==> src/rtl/weight_stream_reader.sv <==
// weight_stream_reader: streams DEPTH words from a one-port falling-edge BRAM to a valid/ready MAC port
module weight_stream_reader #(
   parameter int DEPTH  = 28,
   parameter int ADDR_W = 5,
   parameter int DATA_W = 16
) (
   input  logic              CLK,
   input  logic              RST_N,
   input  logic              START,
   output logic              BUSY,
   output logic              DONE,
   output logic [ADDR_W-1:0] MEM_ADDR,
   output logic              MEM_EN,
   output logic              MEM_WE,
   output logic [DATA_W-1:0] MEM_DI,
   input  logic [DATA_W-1:0] MEM_DO,
   output logic [DATA_W-1:0] W_DATA,
   output logic              W_VALID,
   input  logic              W_READY,
   output logic              W_LAST
);
   typedef enum logic [1:0] {IDLE, FETCH, DRAIN, DONE_ST} state_t;
   localparam logic [ADDR_W:0]   IDX_DEPTH = (ADDR_W+1)'(DEPTH);
   localparam logic [ADDR_W:0]   IDX_LAST  = (ADDR_W+1)'(DEPTH - 1);
   localparam logic [ADDR_W-1:0] ADDR_LAST = ADDR_W'(DEPTH - 1);
   state_t            state_q, state_d;
   logic [ADDR_W:0]   idx_q, idx_d;
   logic [ADDR_W-1:0] addr_q, addr_d;
   logic              en_q, en_d, infl_q, infl_d;
   logic [DATA_W-1:0] dat0_q, dat0_d, dat1_q, dat1_d;
   logic              last0_q, last0_d, last1_q, last1_d;
   logic [1:0]        cnt_q, cnt_d;
   logic              pop, issue;
   logic [2:0]        occ;
   always_comb begin
      pop     = (cnt_q != 2'd0) && W_READY;
      // occupancy the buffer will see once the word already in flight lands
      occ     = {1'b0, cnt_q} + {2'b0, infl_q} - {2'b0, pop};
      issue   = (state_q == FETCH) && (idx_q < IDX_DEPTH) && (occ < 3'd2);
      state_d = state_q;
      idx_d   = idx_q;
      addr_d  = issue ? idx_q[ADDR_W-1:0] : addr_q;
      en_d    = issue;
      infl_d  = issue;
      case (state_q)
         IDLE: begin
            state_d = START ? FETCH : IDLE;
            idx_d   = START ? '0 : idx_q;
         end
         FETCH: begin
            idx_d   = issue ? idx_q + (ADDR_W+1)'(1) : idx_q;
            state_d = (issue && idx_q == IDX_LAST) ? DRAIN : FETCH;
         end
         DRAIN:   state_d = (pop && last0_q) ? DONE_ST : DRAIN;
         DONE_ST: state_d = IDLE;
      endcase
      dat0_d  = pop ? dat1_q : dat0_q;
      last0_d = pop ? last1_q : last0_q;
      dat1_d  = dat1_q;
      last1_d = last1_q;
      cnt_d   = cnt_q - {1'b0, pop};
      if (infl_q) begin
         if (cnt_d == 2'd0) begin
            dat0_d  = MEM_DO;
            last0_d = addr_q == ADDR_LAST;
         end else begin
            dat1_d  = MEM_DO;
            last1_d = addr_q == ADDR_LAST;
         end
         cnt_d = cnt_d + 2'd1;
      end
   end
   always_ff @(posedge CLK or negedge RST_N) begin
      if (!RST_N) begin
         state_q <= IDLE;
         idx_q   <= '0;
         addr_q  <= '0;
         en_q    <= 1'b0;
         infl_q  <= 1'b0;
         dat0_q  <= '0;
         dat1_q  <= '0;
         last0_q <= 1'b0;
         last1_q <= 1'b0;
         cnt_q   <= '0;
      end else begin
         state_q <= state_d;
         idx_q   <= idx_d;
         addr_q  <= addr_d;
         en_q    <= en_d;
         infl_q  <= infl_d;
         dat0_q  <= dat0_d;
         dat1_q  <= dat1_d;
         last0_q <= last0_d;
         last1_q <= last1_d;
         cnt_q   <= cnt_d;
      end
   end
   assign BUSY     = (state_q == FETCH) || (state_q == DRAIN);
   assign DONE     = state_q == DONE_ST;
   assign MEM_ADDR = addr_q;
   assign MEM_EN   = en_q;
   assign MEM_WE   = 1'b0;
   assign MEM_DI   = '0;
   assign W_DATA   = dat0_q;
   assign W_VALID  = cnt_q != 2'd0;
   assign W_LAST   = last0_q;
endmodule
==> config.mk <==
export PLATFORM = asap7
export DESIGN_NAME = weight_stream_reader
export DESIGN_NICKNAME = d
export VERILOG_FILES = /design/src/rtl/weight_stream_reader.sv
export SDC_FILE = /design/constraint.sdc
export NUM_CORES = 1
export LEC_CHECK = 0
export CAP_MARGIN = 5
export CORE_ASPECT_RATIO = 0.8
export CORE_MARGIN = 2.5
export CORE_UTILIZATION = 40
export CORNER = TC
export DETAILED_ROUTE_END_ITERATION = 8
export DONT_BUFFER_PORTS = 1
export PLACE_DENSITY = 0.59
export SYNTH_ARGS = -nofsm -noshare
export SYNTH_HDL_FRONTEND = slang
export SYNTH_SLANG_ARGS = --single-unit
==> constraint.sdc <==
# times in ps, capacitances in fF
create_clock -name CLK -period 460 [get_ports CLK]
set_input_delay 0 -clock CLK [delete_from_list [all_inputs] [get_ports CLK]]
set_output_delay 0 -clock CLK [all_outputs]
set_load 0.5 [all_outputs]
==> asap7_excerpts/config.mk <==
# Excerpt of asap7/config.mk
# The design's config.mk overrides what is set with ?=.
export DONT_USE_CELLS          = *x1p*_ASAP7* *xp*_ASAP7*
export DONT_USE_CELLS          += SDF* ICG*
export IO_PLACER_H             ?= M4
export IO_PLACER_V             ?= M5
export MIN_ROUTING_LAYER       ?= M2
export MIN_CLK_ROUTING_LAYER   ?= M4
export MAX_ROUTING_LAYER       ?= M7
==> asap7_excerpts/tech.lef <==
# Excerpt of asap7/lef/asap7_tech_1x_201209.lef
LAYER M1
  TYPE ROUTING ;
  DIRECTION VERTICAL ;
  PITCH 0.036 ;
  WIDTH 0.018 ;
END M1
LAYER M2
  TYPE ROUTING ;
  DIRECTION HORIZONTAL ;
  WIDTH 0.018 ;
  PITCH 0.045 0.036 ;
END M2
LAYER M3
  TYPE ROUTING ;
  DIRECTION VERTICAL ;
  PITCH 0.036 ;
  WIDTH 0.018 ;
END M3
LAYER M4
  TYPE ROUTING ;
  DIRECTION HORIZONTAL ;
  PITCH 0.048 ;
  WIDTH 0.024 ;
END M4
LAYER M5
  TYPE ROUTING ;
  DIRECTION VERTICAL ;
  PITCH 0.048 ;
  WIDTH 0.024 ;
END M5
LAYER M6
  TYPE ROUTING ;
  DIRECTION HORIZONTAL ;
  PITCH 0.064 ;
  WIDTH 0.032 ;
END M6
LAYER M7
  TYPE ROUTING ;
  DIRECTION VERTICAL ;
  PITCH 0.064 ;
  WIDTH 0.032 ;
  TYPE ROUTING ;
  DIRECTION VERTICAL ;
END M7
# Excerpt of asap7/lef/asap7sc7p5t_28_R_1x_220121a.lef
SITE asap7sc7p5t
  CLASS CORE ;
  SIZE 0.054 BY 0.270 ;
END asap7sc7p5t
==> asap7_excerpts/setRC.tcl <==
# Excerpt of asap7/setRC.tcl
# Resistance in kohm and capacitance in fF, per um of wire. Final timing uses extracted values instead.
set_layer_rc -layer M2 -resistance 4.62311E-02 -capacitance 1.84542E-01
set_layer_rc -layer M3 -resistance 3.63251E-02 -capacitance 1.53955E-01
set_layer_rc -layer M4 -resistance 2.03083E-02 -capacitance 1.89434E-01
set_layer_rc -layer M5 -resistance 1.93005E-02 -capacitance 1.71593E-01
set_layer_rc -layer M6 -resistance 1.18619E-02 -capacitance 1.76146E-01
set_layer_rc -layer M7 -resistance 1.25311E-02 -capacitance 1.47030E-01
set_wire_rc -signal -resistance 3.23151E-02 -capacitance 1.73323E-01
set_wire_rc -clock -resistance 5.13971E-02 -capacitance 1.44549E-01
==> asap7_excerpts/cells.lib <==
/* An excerpt, not the whole library; the values are those that the flow read. Cells: for some kinds
   of gate, the type with the most instances after synthesis of the first run. It also covers part
   of the worst setup path after layout of the first run. Delay tables are given for some arcs of
   that path. Further tables are examples, with their first few index points only. Units and nominal
   conditions, the same in each file, are given once. Other cells, attributes and tables are
   omitted. */
/* asap7/lib/NLDM/asap7sc7p5t_AO_RVT_TT_nldm_211120.lib.gz */
library (asap7sc7p5t_AO_RVT_TT_nldm_211120) {
  delay_model : table_lookup;
  capacitive_load_unit (1,ff);
  leakage_power_unit : "1pW";
  time_unit : "1ps";
  voltage_unit : "1V";
  input_threshold_pct_fall : 50;
  input_threshold_pct_rise : 50;
  nom_temperature : 25;
  nom_voltage : 0.7;
  output_threshold_pct_fall : 50;
  output_threshold_pct_rise : 50;
  slew_lower_threshold_pct_fall : 10;
  slew_lower_threshold_pct_rise : 10;
  slew_upper_threshold_pct_fall : 90;
  slew_upper_threshold_pct_rise : 90;
  operating_conditions (PVT_0P7V_25C) {
    process : 1;
    temperature : 25;
    voltage : 0.7;
  }
  cell (AO21x1_ASAP7_75t_R) {
    area : 0.08748;
    leakage_power () {
      value : 121.333;
    }
    pin (Y) {
      direction : output;
      function : "(A1 * A2) + (B)";
    }
    pin (A1) {
      direction : input;
      capacitance : 0.556025;
    }
    pin (A2) {
      direction : input;
      capacitance : 0.57002;
    }
    pin (B) {
      direction : input;
      capacitance : 0.570737;
    }
  }
}
/* asap7/lib/NLDM/asap7sc7p5t_INVBUF_RVT_TT_nldm_220122.lib.gz */
library (asap7sc7p5t_INVBUF_RVT_TT_nldm_211120) {
  lu_table_template (delay_template_7x7_x1) {
    variable_1 : input_net_transition;
    variable_2 : total_output_net_capacitance;
  }
  cell (BUFx2_ASAP7_75t_R) {
    area : 0.0729;
    leakage_power () {
      value : 136.426;
    }
    pin (Y) {
      direction : output;
      function : "A";
    }
    pin (A) {
      direction : input;
      capacitance : 0.534279;
    }
  }
  cell (BUFx3_ASAP7_75t_R) {
    area : 0.08748;
    pin (Y) {
      direction : output;
      function : "A";
      timing () {
        related_pin : "A";
        timing_sense : positive_unate;
        timing_type : combinational;
        cell_rise (delay_template_7x7_x1) {
          index_1 ("5, 10, 20, 40, 80, 160, 320");
          index_2 ("1.44, 2.88, 5.76, 11.52, 23.04, 46.08, 92.16");
          values ( \
            "15.3359, 17.743, 21.9643, 29.8402, 45.2127, 75.7325, 136.685", \
            "17.108, 19.5031, 23.7218, 31.6066, 46.9681, 77.5072, 138.462", \
            "20.3993, 22.7706, 26.961, 34.7612, 50.1283, 80.6707, 141.619", \
            "25.6271, 28.069, 32.3295, 40.228, 55.5787, 85.9752, 146.954", \
            "32.6833, 35.2581, 39.5581, 47.4627, 62.842, 93.3083, 154.336", \
            "41.9449, 44.8229, 49.3642, 57.2867, 72.6131, 103.187, 164.469", \
            "53.6869, 56.99, 62.0785, 70.2437, 85.4655, 115.86, 176.886" \
          );
        }
      }
    }
    pin (A) {
      direction : input;
      capacitance : 0.62959;
    }
  }
  cell (INVx1_ASAP7_75t_R) {
    area : 0.04374;
    leakage_power () {
      value : 51.1588;
    }
    pin (Y) {
      direction : output;
      function : "!A";
    }
    pin (A) {
      direction : input;
      capacitance : 0.619928;
    }
  }
}
/* asap7/lib/NLDM/asap7sc7p5t_SEQ_RVT_TT_nldm_220123.lib */
library (asap7sc7p5t_SEQ_RVT_TT_nldm_220123) {
  lu_table_template (delay_template_7x7) {
    variable_1 : input_net_transition;
    variable_2 : total_output_net_capacitance;
  }
  power_lut_template (passive_power_template_7x1) {
    variable_1 : input_transition_time;
  }
  cell (DFFASRHQNx1_ASAP7_75t_R) {
    area : 0.37908;
    leakage_power () {
      value : 288.555;
    }
    pin (QN) {
      direction : output;
      function : "IQN";
      timing () {
        related_pin : "CLK";
        timing_sense : non_unate;
        timing_type : rising_edge;
        cell_fall (delay_template_7x7) {
          index_1 ("5, 10, 20, 40, 80, 160, 320");
          index_2 ("0.72, 1.44, 2.88, 5.76, 11.52, 23.04, 46.08");
          values ( \
            "52.3163, 58.133, 67.2161, 80.6453, 102.26, 141.037, 216.121", \
            "54.0278, 59.8579, 68.9454, 82.3745, 103.994, 142.767, 217.848", \
            "57.3852, 63.2169, 72.3062, 85.7377, 107.359, 146.133, 221.215", \
            "63.0432, 68.8819, 77.9739, 91.4094, 113.046, 151.79, 226.828", \
            "71.2421, 77.1001, 86.1947, 99.6339, 121.274, 160.028, 235.072", \
            "82.509, 88.3227, 97.4044, 110.844, 132.466, 171.227, 246.26", \
            "97.6352, 103.419, 112.47, 125.896, 147.549, 186.348, 261.403" \
          );
        }
      }
    }
    pin (CLK) {
      direction : input;
      capacitance : 0.462899;
      internal_power () {
        when : "(!D * !RESETN * !SETN * !QN)";
        rise_power (passive_power_template_7x1) {
          index_1 ("5, 10");
          values ( \
            "0.267014, 0.264108" \
          );
        }
      }
    }
    pin (D) {
      direction : input;
      capacitance : 0.561679;
    }
    pin (RESETN) {
      direction : input;
      capacitance : 0.73979;
    }
    pin (SETN) {
      direction : input;
      capacitance : 1.07945;
    }
    ff (IQN,IQNN) {
      clear : "!SETN";
      clocked_on : "CLK";
      next_state : "!D";
      preset : "!RESETN";
    }
  }
}
/* asap7/lib/NLDM/asap7sc7p5t_SIMPLE_RVT_TT_nldm_211120.lib.gz */
library (asap7sc7p5t_SIMPLE_RVT_TT_nldm_211120) {
  lu_table_template (delay_template_7x7_x1) {
    variable_1 : input_net_transition;
    variable_2 : total_output_net_capacitance;
  }
  cell (NOR2x1_ASAP7_75t_R) {
    area : 0.08748;
    pin (Y) {
      direction : output;
      function : "(!A * !B)";
      timing () {
        related_pin : "B";
        timing_sense : negative_unate;
        timing_type : combinational;
        cell_fall (delay_template_7x7_x1) {
          index_1 ("5, 10, 20, 40, 80, 160, 320");
          index_2 ("0.72, 1.44, 2.88, 5.76, 11.52, 23.04, 46.08");
          values ( \
            "7.43746, 9.9339, 14.7059, 24.0768, 42.7838, 80.1094, 154.764", \
            "9.06089, 11.5417, 16.4448, 25.7787, 44.5342, 81.8424, 156.466", \
            "11.6821, 14.8341, 19.867, 29.299, 48.0189, 85.2409, 159.968", \
            "15.2783, 19.5744, 26.2043, 36.3938, 55.0684, 92.5107, 166.811", \
            "20.1884, 25.9605, 35.1044, 48.7026, 69.7167, 107.044, 181.205", \
            "26.9752, 34.8514, 47.2917, 66.0905, 94.0984, 135.964, 210.14", \
            "36.3657, 47.0843, 63.6853, 89.4632, 127.108, 184.665, 268.804" \
          );
        }
      }
    }
    pin (A) {
      direction : input;
      capacitance : 1.00136;
    }
    pin (B) {
      direction : input;
      capacitance : 1.01718;
    }
  }
}
**Use of the excerpt's cells after synthesis of the first run**

Instances and area:

| cell | count | area of all instances (sq um) |
|---|---|---|
| DFFASRHQNx1 | 50 | 18.954 |
| AO21x1 | 33 | 2.887 |
| INVx1 | 31 | 1.356 |
| BUFx2 | 23 | 1.677 |
| NOR2x1 | 21 | 1.837 |
| BUFx3 | 2 | 0.175 |
| other types (29) | 99 | 12.291 |
| total | 259 | 39.176 |

**Worst setup path after layout of the first run, arc by arc**

With extracted wires. A load is pins plus wire; the timer also models wire resistance, so a delay can differ from the table's value at that load.

- Kind: register to register
- Clock arrival at the launching flip-flop: 59.1 ps

Arc by arc:

| cell | timing arc | transitions | input wire delay (ps) | slew at the input (ps) | fanout | load (fF) | cell delay (ps) | arrival at the output (ps) |
|---|---|---|---|---|---|---|---|---|
| DFFASRHQNx1 | CLK -> QN | rise -> fall | 0.0 | 31.3 | 4 | 3.23 | 77.1 | 136.1 |
| OR2x2 | A -> Y | fall -> fall | 0.1 | 41.0 | 5 | 3.57 | 36.8 | 173.0 |
| AOI21x1 | A2 -> Y | fall -> rise | 0.2 | 20.2 | 15 | 13.50 | 62.0 | 235.3 |
| BUFx3 | A -> Y | rise -> rise | 4.3 | 130.5 | 16 | 14.31 | 55.6 | 295.1 |
| NOR2x1 | B -> Y | rise -> fall | 4.2 | 52.3 | 1 | 0.71 | 16.7 | 316.0 |
| AO21x1 | B -> Y | fall -> fall | 0.1 | 16.7 | 1 | 0.65 | 23.5 | 339.5 |
| BUFx2 | A -> Y | fall -> fall | 0.1 | 10.1 | 1 | 0.70 | 18.6 | 358.2 |

- Arrival: 358.3 ps
- Required time: 517.1 ps
- Setup slack: 158.8 ps

==> results of run 1 <==
[area by class of cell]
class / count / area (um2)
timing repair buffer: 90 / 6.605
inverter: 31 / 1.356
fill: 497 / 47.05
clock inverter: 3 / 0.4957
sequential: 50 / 18.95
clock buffer: 5 / 0.5103
tap: 64 / 1.866
multi-input combinational: 142 / 15.41
tie: 67 / 2.931
[per-layer routing]
metal  part of all wire [%]  vias up  global-route usage, %
M1                        -     1034                      -
M2                       40     1515                  10.34
M3                       45      146                  8.460
M4                      9.5       45                  2.007
M5                      5.0        2                  1.533
M6                        0        2                      0
M7                        0        -                      0
[worst max-delay path, stage by stage, from the launching register on]
cell                     delay [ps]
DFFASRHQNx1_ASAP7_75t_R          77
OR2x2_ASAP7_75t_R                37
AOI21x1_ASAP7_75t_R              62
BUFx3_ASAP7_75t_R                56
NOR2x1_ASAP7_75t_R               17
AO21x1_ASAP7_75t_R               23
BUFx2_ASAP7_75t_R                19
[flip-flops by register name (all words and copies together), names as in the netlist]
signal and cells:
idx_q 6, cnt_q 2, dat1_q 16, W_LAST 1, state_q 2, W_DATA 16, last1_q 1, infl_q 1
MEM_ADDR 5
[metrics by stage]
step,utilization [%],power (uW)
2_1_floorplan,-,580.8
3_3_place_gp,42.85,574.7
3_5_place_dp,42.85,577.1
4_1_cts,50.57,722.0
5_1_grt,50.57,754.2
6_report,50.57,718.8
[path summary, 6_finish.rpt]
check,from,end
worst max register to register,cnt_q[0],dat1_q[3]
worst min-delay path,RST_N,cnt_q[1]
max in group asynchronous,RST_N,state_q[0]
worst max-delay path,cnt_q[0],dat1_q[3]
min in group CLK,START,idx_q[4]
worst min register to register,MEM_ADDR[2],MEM_ADDR[2]
[cells in the final DEF (no fill, tap or decap), types with 2 or more instances in the layout]
cell type,Yosys,layout
NAND2x2_ASAP7_75t_R,2,2
OAI21x1_ASAP7_75t_R,2,2
TIEHIx1_ASAP7_75t_R,1,50
AND3x1_ASAP7_75t_R,22,22
OR3x1_ASAP7_75t_R,4,4
NAND2x1_ASAP7_75t_R,5,5
BUFx3_ASAP7_75t_R,2,3
XOR2x2_ASAP7_75t_R,2,2
AOI21x1_ASAP7_75t_R,4,4
BUFx4_ASAP7_75t_R,0,5
BUFx2_ASAP7_75t_R,23,87
INVx1_ASAP7_75t_R,31,31
INVx4_ASAP7_75t_R,0,2
NAND3x1_ASAP7_75t_R,2,2
AOI211x1_ASAP7_75t_R,17,17
AO21x2_ASAP7_75t_R,5,5
OAI22x1_ASAP7_75t_R,2,2
TIELOx1_ASAP7_75t_R,1,17
OA21x2_ASAP7_75t_R,5,5
OR2x2_ASAP7_75t_R,5,5
NOR2x1_ASAP7_75t_R,21,21
DFFASRHQNx1_ASAP7_75t_R,50,50
AO21x1_ASAP7_75t_R,33,33
[kinds of logic (layout without fill, tap and decap cells)]
logic type,after synthesis,count (layout),share of synthesized area (%)
AOI/OAI and AO/OA,72,72,21.73
xor gates and xnor gates,3,3,1.228
buffers and inverters,65,129,12.06
DFF,50,50,48.38
other,2,67,0.2233
and+or+nand+nor,67,67,16.38
[power by group through the flow]
stage | registers, uW | clock network, uW | logic, uW
3_5_place_dp | 278 | 0 | 299
4_1_cts | 275 | 72.0 | 375
2_1_floorplan | 270 | 0 | 311
3_3_place_gp | 279 | 0 | 296
5_1_grt | 280 | 75.3 | 399
6_report | 275 | 69.8 | 374
[what timing repair did]
item	in CTS	in global routing
hold buffers	87	0
endpoints found under the hold margin	92	0
endpoints found under the setup margin	0	0
==> impl_metrics.csv, run 1 <==
group,metric,value,unit
synth,ys_seq_elements,50,
die,core-area,95.18,um2
timing,post_route_skew,4.755,ps
synth,synth.lib_cells_used.distinct,35,
route,drtAntennaViolNets,0,
worst_hold_path,min-delay-path-class,"input port to asynchronous set/reset pin",
timing,fmax,3320,MHz
placement,place.port_buffers,0,
timing,final_period_minus_worst_setup_slack,301.2,ps
critical_path,cp-end-kind,"register",
clock_network,clockRootBuffer,"BUFx4_ASAP7_75t_R",
synth,ys_top_cells_by_area,"DFFASRHQNx1_ASAP7_75t_R (48%), AOI211x1_ASAP7_75t_R (7.6%), AO21x1_ASAP7_75t_R (7.4%)",
clock_network,postCtsSetupBuffers,0,
pwr,portion_of_total_power_attributed_to_sequential_cells,38.3,%
route,detail_route.first_pass.iterations,2,
die,initial_utilization,41.16,%
placement,dp_hpwl,571.1,um
die,die_width,16.06,um
route,m2Wirelength,337,um
die,die_height,13.85,um
timing,fin_hold_ws,-7.884,ps
finish,layout-drive-gt1-share,31.96,%
timing,max_slew.worst_pin.slew,244.0,ps
placement,place_area,40.78,um2
grt,global_route.overflow_total,0,
synth,yosysMostFrequentCell,"DFFASRHQNx1_ASAP7_75t_R",
clock_network,tritoncts,"done",
clock_network,post_cts_sizing,0,
grt,grt_usage,4.568,%
timing,layout_worst_path_cycle_share,65.47,%
finish,area_added_between_synthesis_and_finish,22.85,%
route,drt-initial-drc-count,90,
clock_network,worst_skew_pair.late_latency,60,ps
route,route.m4.wl,80,um
critical_path,ff2ff_path_depth,6,
timing,slew_viol_final,0,
synth,synth_largest_type_area_fraction,48.38,%
timing,post-route-worst-setup-slack,158.8,ps
route,avgViaCountPerCell,6.071,
synth,avgSynthCellArea,0.1513,um2
pwr,switching_share,38.86,%
route,routed_wl,840,um
pwr,power_per_cell_area,14930,mW/mm2
pwr,power_frac_clock,9.7,%
die,num_io_pins,63,
synth,async_sr_flop_fraction,100.0,%
job,drv.max_cap_violation_count,0,
clock_network,cts_max_level,2,
synth,ys.warnings.count,1,
critical_path,worst_path_fanout_max,16,
pwr,power_report.internal_total,439.5,uW
synth,synth-main-ff-cell,"DFFASRHQNx1_ASAP7_75t_R",
critical_path,start_kind,"register",
timing,setup_viol,0,
pwr,vdd_ir_drop_max,6.509,mV
clock_network,clockBufferDepth,2,
timing,final_hold_viol_count,10,
route,route.m3.wl,379,um
outcome,outcome,"finished with violations",
route,drcViolationCount,0,
pwr,switching_power,279.3,uW
placement,dp.cells,357,
grt,grt_max_degree,51,
placement,gp_congestion,0.5126,
outcome,violations,"hold timing",
route,routed_via_count,2744,
synth,yosys.area.top_type,"DFFASRHQNx1_ASAP7_75t_R",
finish,antenna-diode-count,0,
placement,pre_cts_ws,183.0,ps
critical_path,crit_type,"register to register",
critical_path,r2r_slack,159,ps
clock_network,cts-buffers-inserted,5,
synth,syn_inst,259,
route,drt-wirelength-per-cell,1.858,um
pwr,share_comb_of_total_power,52.0,%
timing,grt_setup_unrepaired,"no",
synth,synth_seq_area_share,48.38,%
clock_network,clock-sinks,50,
finish,final_cells,452,
clock_network,cts.clk_slew.worst_paths,32,ps
grt,grt_first_pass_wirelength,1.358,mm
timing,timing.slew.headroom,23.76,%
critical_path,cp_data_required_time,517,ps
die,placementRows,32,
finish,final_nets,407,
finish,final_cell_area,48.13,um2
grt,vias_in_the_first_global_route,2603,
pwr,p_leak,0.02780,uW
synth,mapped_cell_area,39.18,um2
critical_path,worstPathArrival,358,ps
die,die_area,222.5,um2
timing,final_layout_setup_total_negative_slack,0,ps
synth,synth.top_cells.by_count,"DFFASRHQNx1_ASAP7_75t_R (50), AO21x1_ASAP7_75t_R (33), INVx1_ASAP7_75t_R (31), BUFx2_ASAP7_75t_R (23), AND3x1_ASAP7_75t_R (22)",
No activity file was read; power rests on OpenSTA's default activity.
==> run 2: changes to the inputs <==
ABC_AREA = 1   (was unset)
PLACE_DENSITY = 0.61   (was 0.59)
clock period = 245 ps   (was 460 ps; I/O delays follow)
==> run 2 against run 1 <==
The run ends with hold timing, setup timing unresolved. Clock power up 110%. Utilization up 4.9 points. Via count up 8.5%. Wire length up 8.8%. Critical path depth up 1. Clock skew down 0.82 ps. Setup slack worse by 160 ps. Global-route usage up 0.33 points. Power down 42%. Count of clock-buffer cells in the layout up 3. Hold slack better by 6.2 ps.
==> impl_metrics.csv, run 2 <==
group,metric,value,unit
pwr,portion_of_total_power_attributed_to_sequential_cells,46.7,%
critical_path,cp-end-kind,"register",
pwr,power_frac_clock,35.1,%
timing,grt_setup_unrepaired,"yes",
timing,final_period_minus_worst_setup_slack,245.3,ps
die,placementRows,32,
synth,syn_inst,304,
placement,gp_congestion,0.5106,
timing,post-route-worst-setup-slack,-0.2590,ps
clock_network,tritoncts,"done",
grt,grt_usage,4.893,%
critical_path,crit_type,"register to register",
clock_network,clockRootBuffer,"BUFx4_ASAP7_75t_R",
route,routed_via_count,2977,
pwr,power_per_cell_area,7743,mW/mm2
timing,fmax,4077,MHz
clock_network,cts.clk_slew.worst_paths,28,ps
critical_path,cp_data_required_time,286,ps
grt,vias_in_the_first_global_route,2918,
synth,synth_compound_gate_area_share,14.03,%
die,die_width,16.34,um
die,die_height,14.07,um
route,routed_wl,914,um
placement,dp_hpwl,633,um
pwr,share_comb_of_total_power,18.2,%
critical_path,worst_path_fanout_max,11,
synth,ys.warnings.count,1,
pwr,vdd_ir_drop_max,4.937,mV
timing,fin_hold_ws,-1.675,ps
clock_network,cts-buffers-inserted,5,
clock_network,cts_max_level,2,
synth,synth.top_cells.by_count,"INVx1_ASAP7_75t_R (51), DFFASRHQNx1_ASAP7_75t_R (50), NAND2x1_ASAP7_75t_R (49), BUFx2_ASAP7_75t_R (23)",
finish,layout.cells.most_common,"BUFx2_ASAP7_75t_R",
placement,place.port_buffers,0,
synth,async_sr_flop_fraction,100.0,%
route,drtAntennaViolNets,0,
grt,global_route.overflow_total,0,
synth,synth_largest_type_area_fraction,46.07,%
route,drt-initial-drc-count,61,
critical_path,critical_path.reg2reg.endpoint,"MEM_ADDR[2]",
synth,yosys.area.top_type,"DFFASRHQNx1_ASAP7_75t_R",
finish,layout.cells.most_common_list,"BUFx2_ASAP7_75t_R (85), INVx1_ASAP7_75t_R (51), DFFASRHQNx1_ASAP7_75t_R (50), TIEHIx1_ASAP7_75t_R (50), NAND2x1_ASAP7_75t_R (47)",
outcome,violations,"hold timing, setup timing",
pwr,p_leak,0.04235,uW
pwr,switching_power,122.0,uW
clock_network,worst_skew_pair.late_latency,58,ps
job,drv.max_cap_violation_count,0,
synth,synth_seq_area_share,46.07,%
die,core-area,97.51,um2
route,drt-wirelength-per-cell,1.721,um
route,avgViaCountPerCell,5.606,
synth,largest_family_of_logic_cells_by_synthesized_area,"simple AND/OR/NAND/NOR gates",
synth,synth.lib_cells_used.distinct,27,
finish,final_cell_area,54.08,um2
synth,avgSynthCellArea,0.1353,um2
finish,fill_cells,546,
timing,timing.slew.headroom,27.86,%
critical_path,start_kind,"register",
route,detail_route.first_pass.iterations,4,
timing,setup_viol,2,
finish,final_nets,486,
route,m2Wirelength,356,um
die,num_io_pins,63,
critical_path,worstPathArrival,286,ps
critical_path,r2r_slack,-0.3,ps
timing,post_route_skew,3.930,ps
outcome,outcome,"finished with violations",
timing,final_hold_viol_count,1,
pwr,switching_share,29.15,%
worst_hold_path,min-delay-path-class,"input port to asynchronous set/reset pin",
clock_network,clockBufferDepth,2,
timing,layout_worst_path_cycle_share,100.1,%
pwr,power_report.internal_total,296.6,uW
die,initial_utilization,42.20,%
route,drcViolationCount,0,
route,route.m4.wl,98,um
synth,post_synth_and_or_nand_nor_area_fraction,27.53,%
route,dr.max_layer_used,"M5",
placement,place_area,46.22,um2
critical_path,reg2reg_from,"cnt_q[0]",
timing,slew_viol_final,0,
synth,synthAdderAreaFrac,0,%
finish,area_added_between_synthesis_and_finish,31.43,%
finish,layout-drive-gt1-share,32.55,%
synth,ys_top_cells_by_area,"DFFASRHQNx1_ASAP7_75t_R (46%), NAND2x1_ASAP7_75t_R (10%), AOI21x1_ASAP7_75t_R (6.2%)",
synth,mapped_cell_area,41.15,um2
synth,synth_xor_area_share,0.7796,%
synth,ys_seq_elements,50,
timing,max_slew.worst_pin.slew,230.8,ps
critical_path,ff2ff_path_depth,7,
clock_network,clock-sinks,50,
synth,synth-main-ff-cell,"DFFASRHQNx1_ASAP7_75t_R",
grt,grt_max_degree,51,
synth,yosysMostFrequentCell,"INVx1_ASAP7_75t_R",
route,route.m3.wl,414,um
grt,grt_first_pass_wirelength,1.454,mm
die,die_area,229.9,um2
finish,antenna-diode-count,0,
run 2: changes by cell type in the layout (fill, tap and decap cells not counted), sizes merged, moves of 3 or more:
cell,previous run,this run
OAI21,2,13
OR2,5,1
AOI21,4,22
AOI211,17,0
NAND2,7,61
INV,33,55
AO21,38,17
BUF,95,124
OR3,4,1
OA21,5,2
run 2: layer usage:
layer / up-vias / track usage [%]
M7: - / 0
M6: 0 / 0
M4: 42 / 2.737
M5: 0 / 1.614
M3: 166 / 9.470
M1: 1167 / -
M2: 1602 / 10.13
run 2: worst max-delay path by stage:
stage               startpoint          end  cells after the start
floorplan             cnt_q[0]    W_DATA[0]                      7
global placement      cnt_q[0]  MEM_ADDR[3]                      7
detailed placement    cnt_q[0]  MEM_ADDR[2]                      7
CTS                   cnt_q[0]  MEM_ADDR[0]                      7
global route          cnt_q[0]  MEM_ADDR[2]                      7
finish                cnt_q[0]  MEM_ADDR[2]                      7
run 2: critical path, stage by stage (launching register included):
cell and delay [ps]:
DFFASRHQNx1_ASAP7_75t_R 74, INVx1_ASAP7_75t_R 19, NAND2x1_ASAP7_75t_R 21, NAND2x1_ASAP7_75t_R 15
AOI21x1_ASAP7_75t_R 24, NAND2x2_ASAP7_75t_R 31, BUFx3_ASAP7_75t_R 30, OAI21x1_ASAP7_75t_R 11
run 2: layout make-up:
class	count	area, um2	area share, %
repair buffers	116	9.287	17.17
well taps	64	1.866	3.451
clock buffers	8	0.9623	1.779
flip-flops and latches	50	18.95	35.05
multi-input cells	171	17.57	32.49
tie cells	67	2.931	5.419
inverters	55	2.508	4.637
run 2: power groups by stage:
stage	clock, uW	sequential, uW	combinational [uW]
CTS	151	196	76.2
detailed placement	0	201	47.0
finish	147	196	76.0
global placement	0	201	46.8
global route	156	196	82.5
floorplan	0	200	47.1
run 2: timing repair:
action / CTS / global route
setup buffers: 0 / 6
pin swaps: 2 / 10
setup endpoints to repair: 12 / 25
cloned: 0 / 1
hold buffers: 84 / 0
endpoints found under the hold margin: 92 / 0
gates resized for setup: 1 / 4
run 2: metrics by stage:
step / utilization [%] / total power [uW] / TNS [ps] / worst slack, ps / cells
6_report: 55.46 / 418.7 / -0.2713 / -0.2590 / 531
5_1_grt: 55.46 / 434.6 / -79.57 / -9.802 / 531
4_1_cts: 54.70 / 422.5 / -6.474 / -2.822 / 524
3_5_place_dp: 47.40 / 248.1 / -7.770 / -3.996 / 432
3_3_place_gp: 47.40 / 247.6 / -1.926 / -1.060 / 432
2_1_floorplan: - / 247.6 / -99.34 / -7.145 / 369
run 2: cell families after synthesis:
| kind of cell | count (synthesis) |
|---|---|
| simple gates | 115 |
| xor+xnor | 2 |
| compound gates | 54 |
| flops | 50 |
| other cells | 2 |
| buf+inv | 81 |
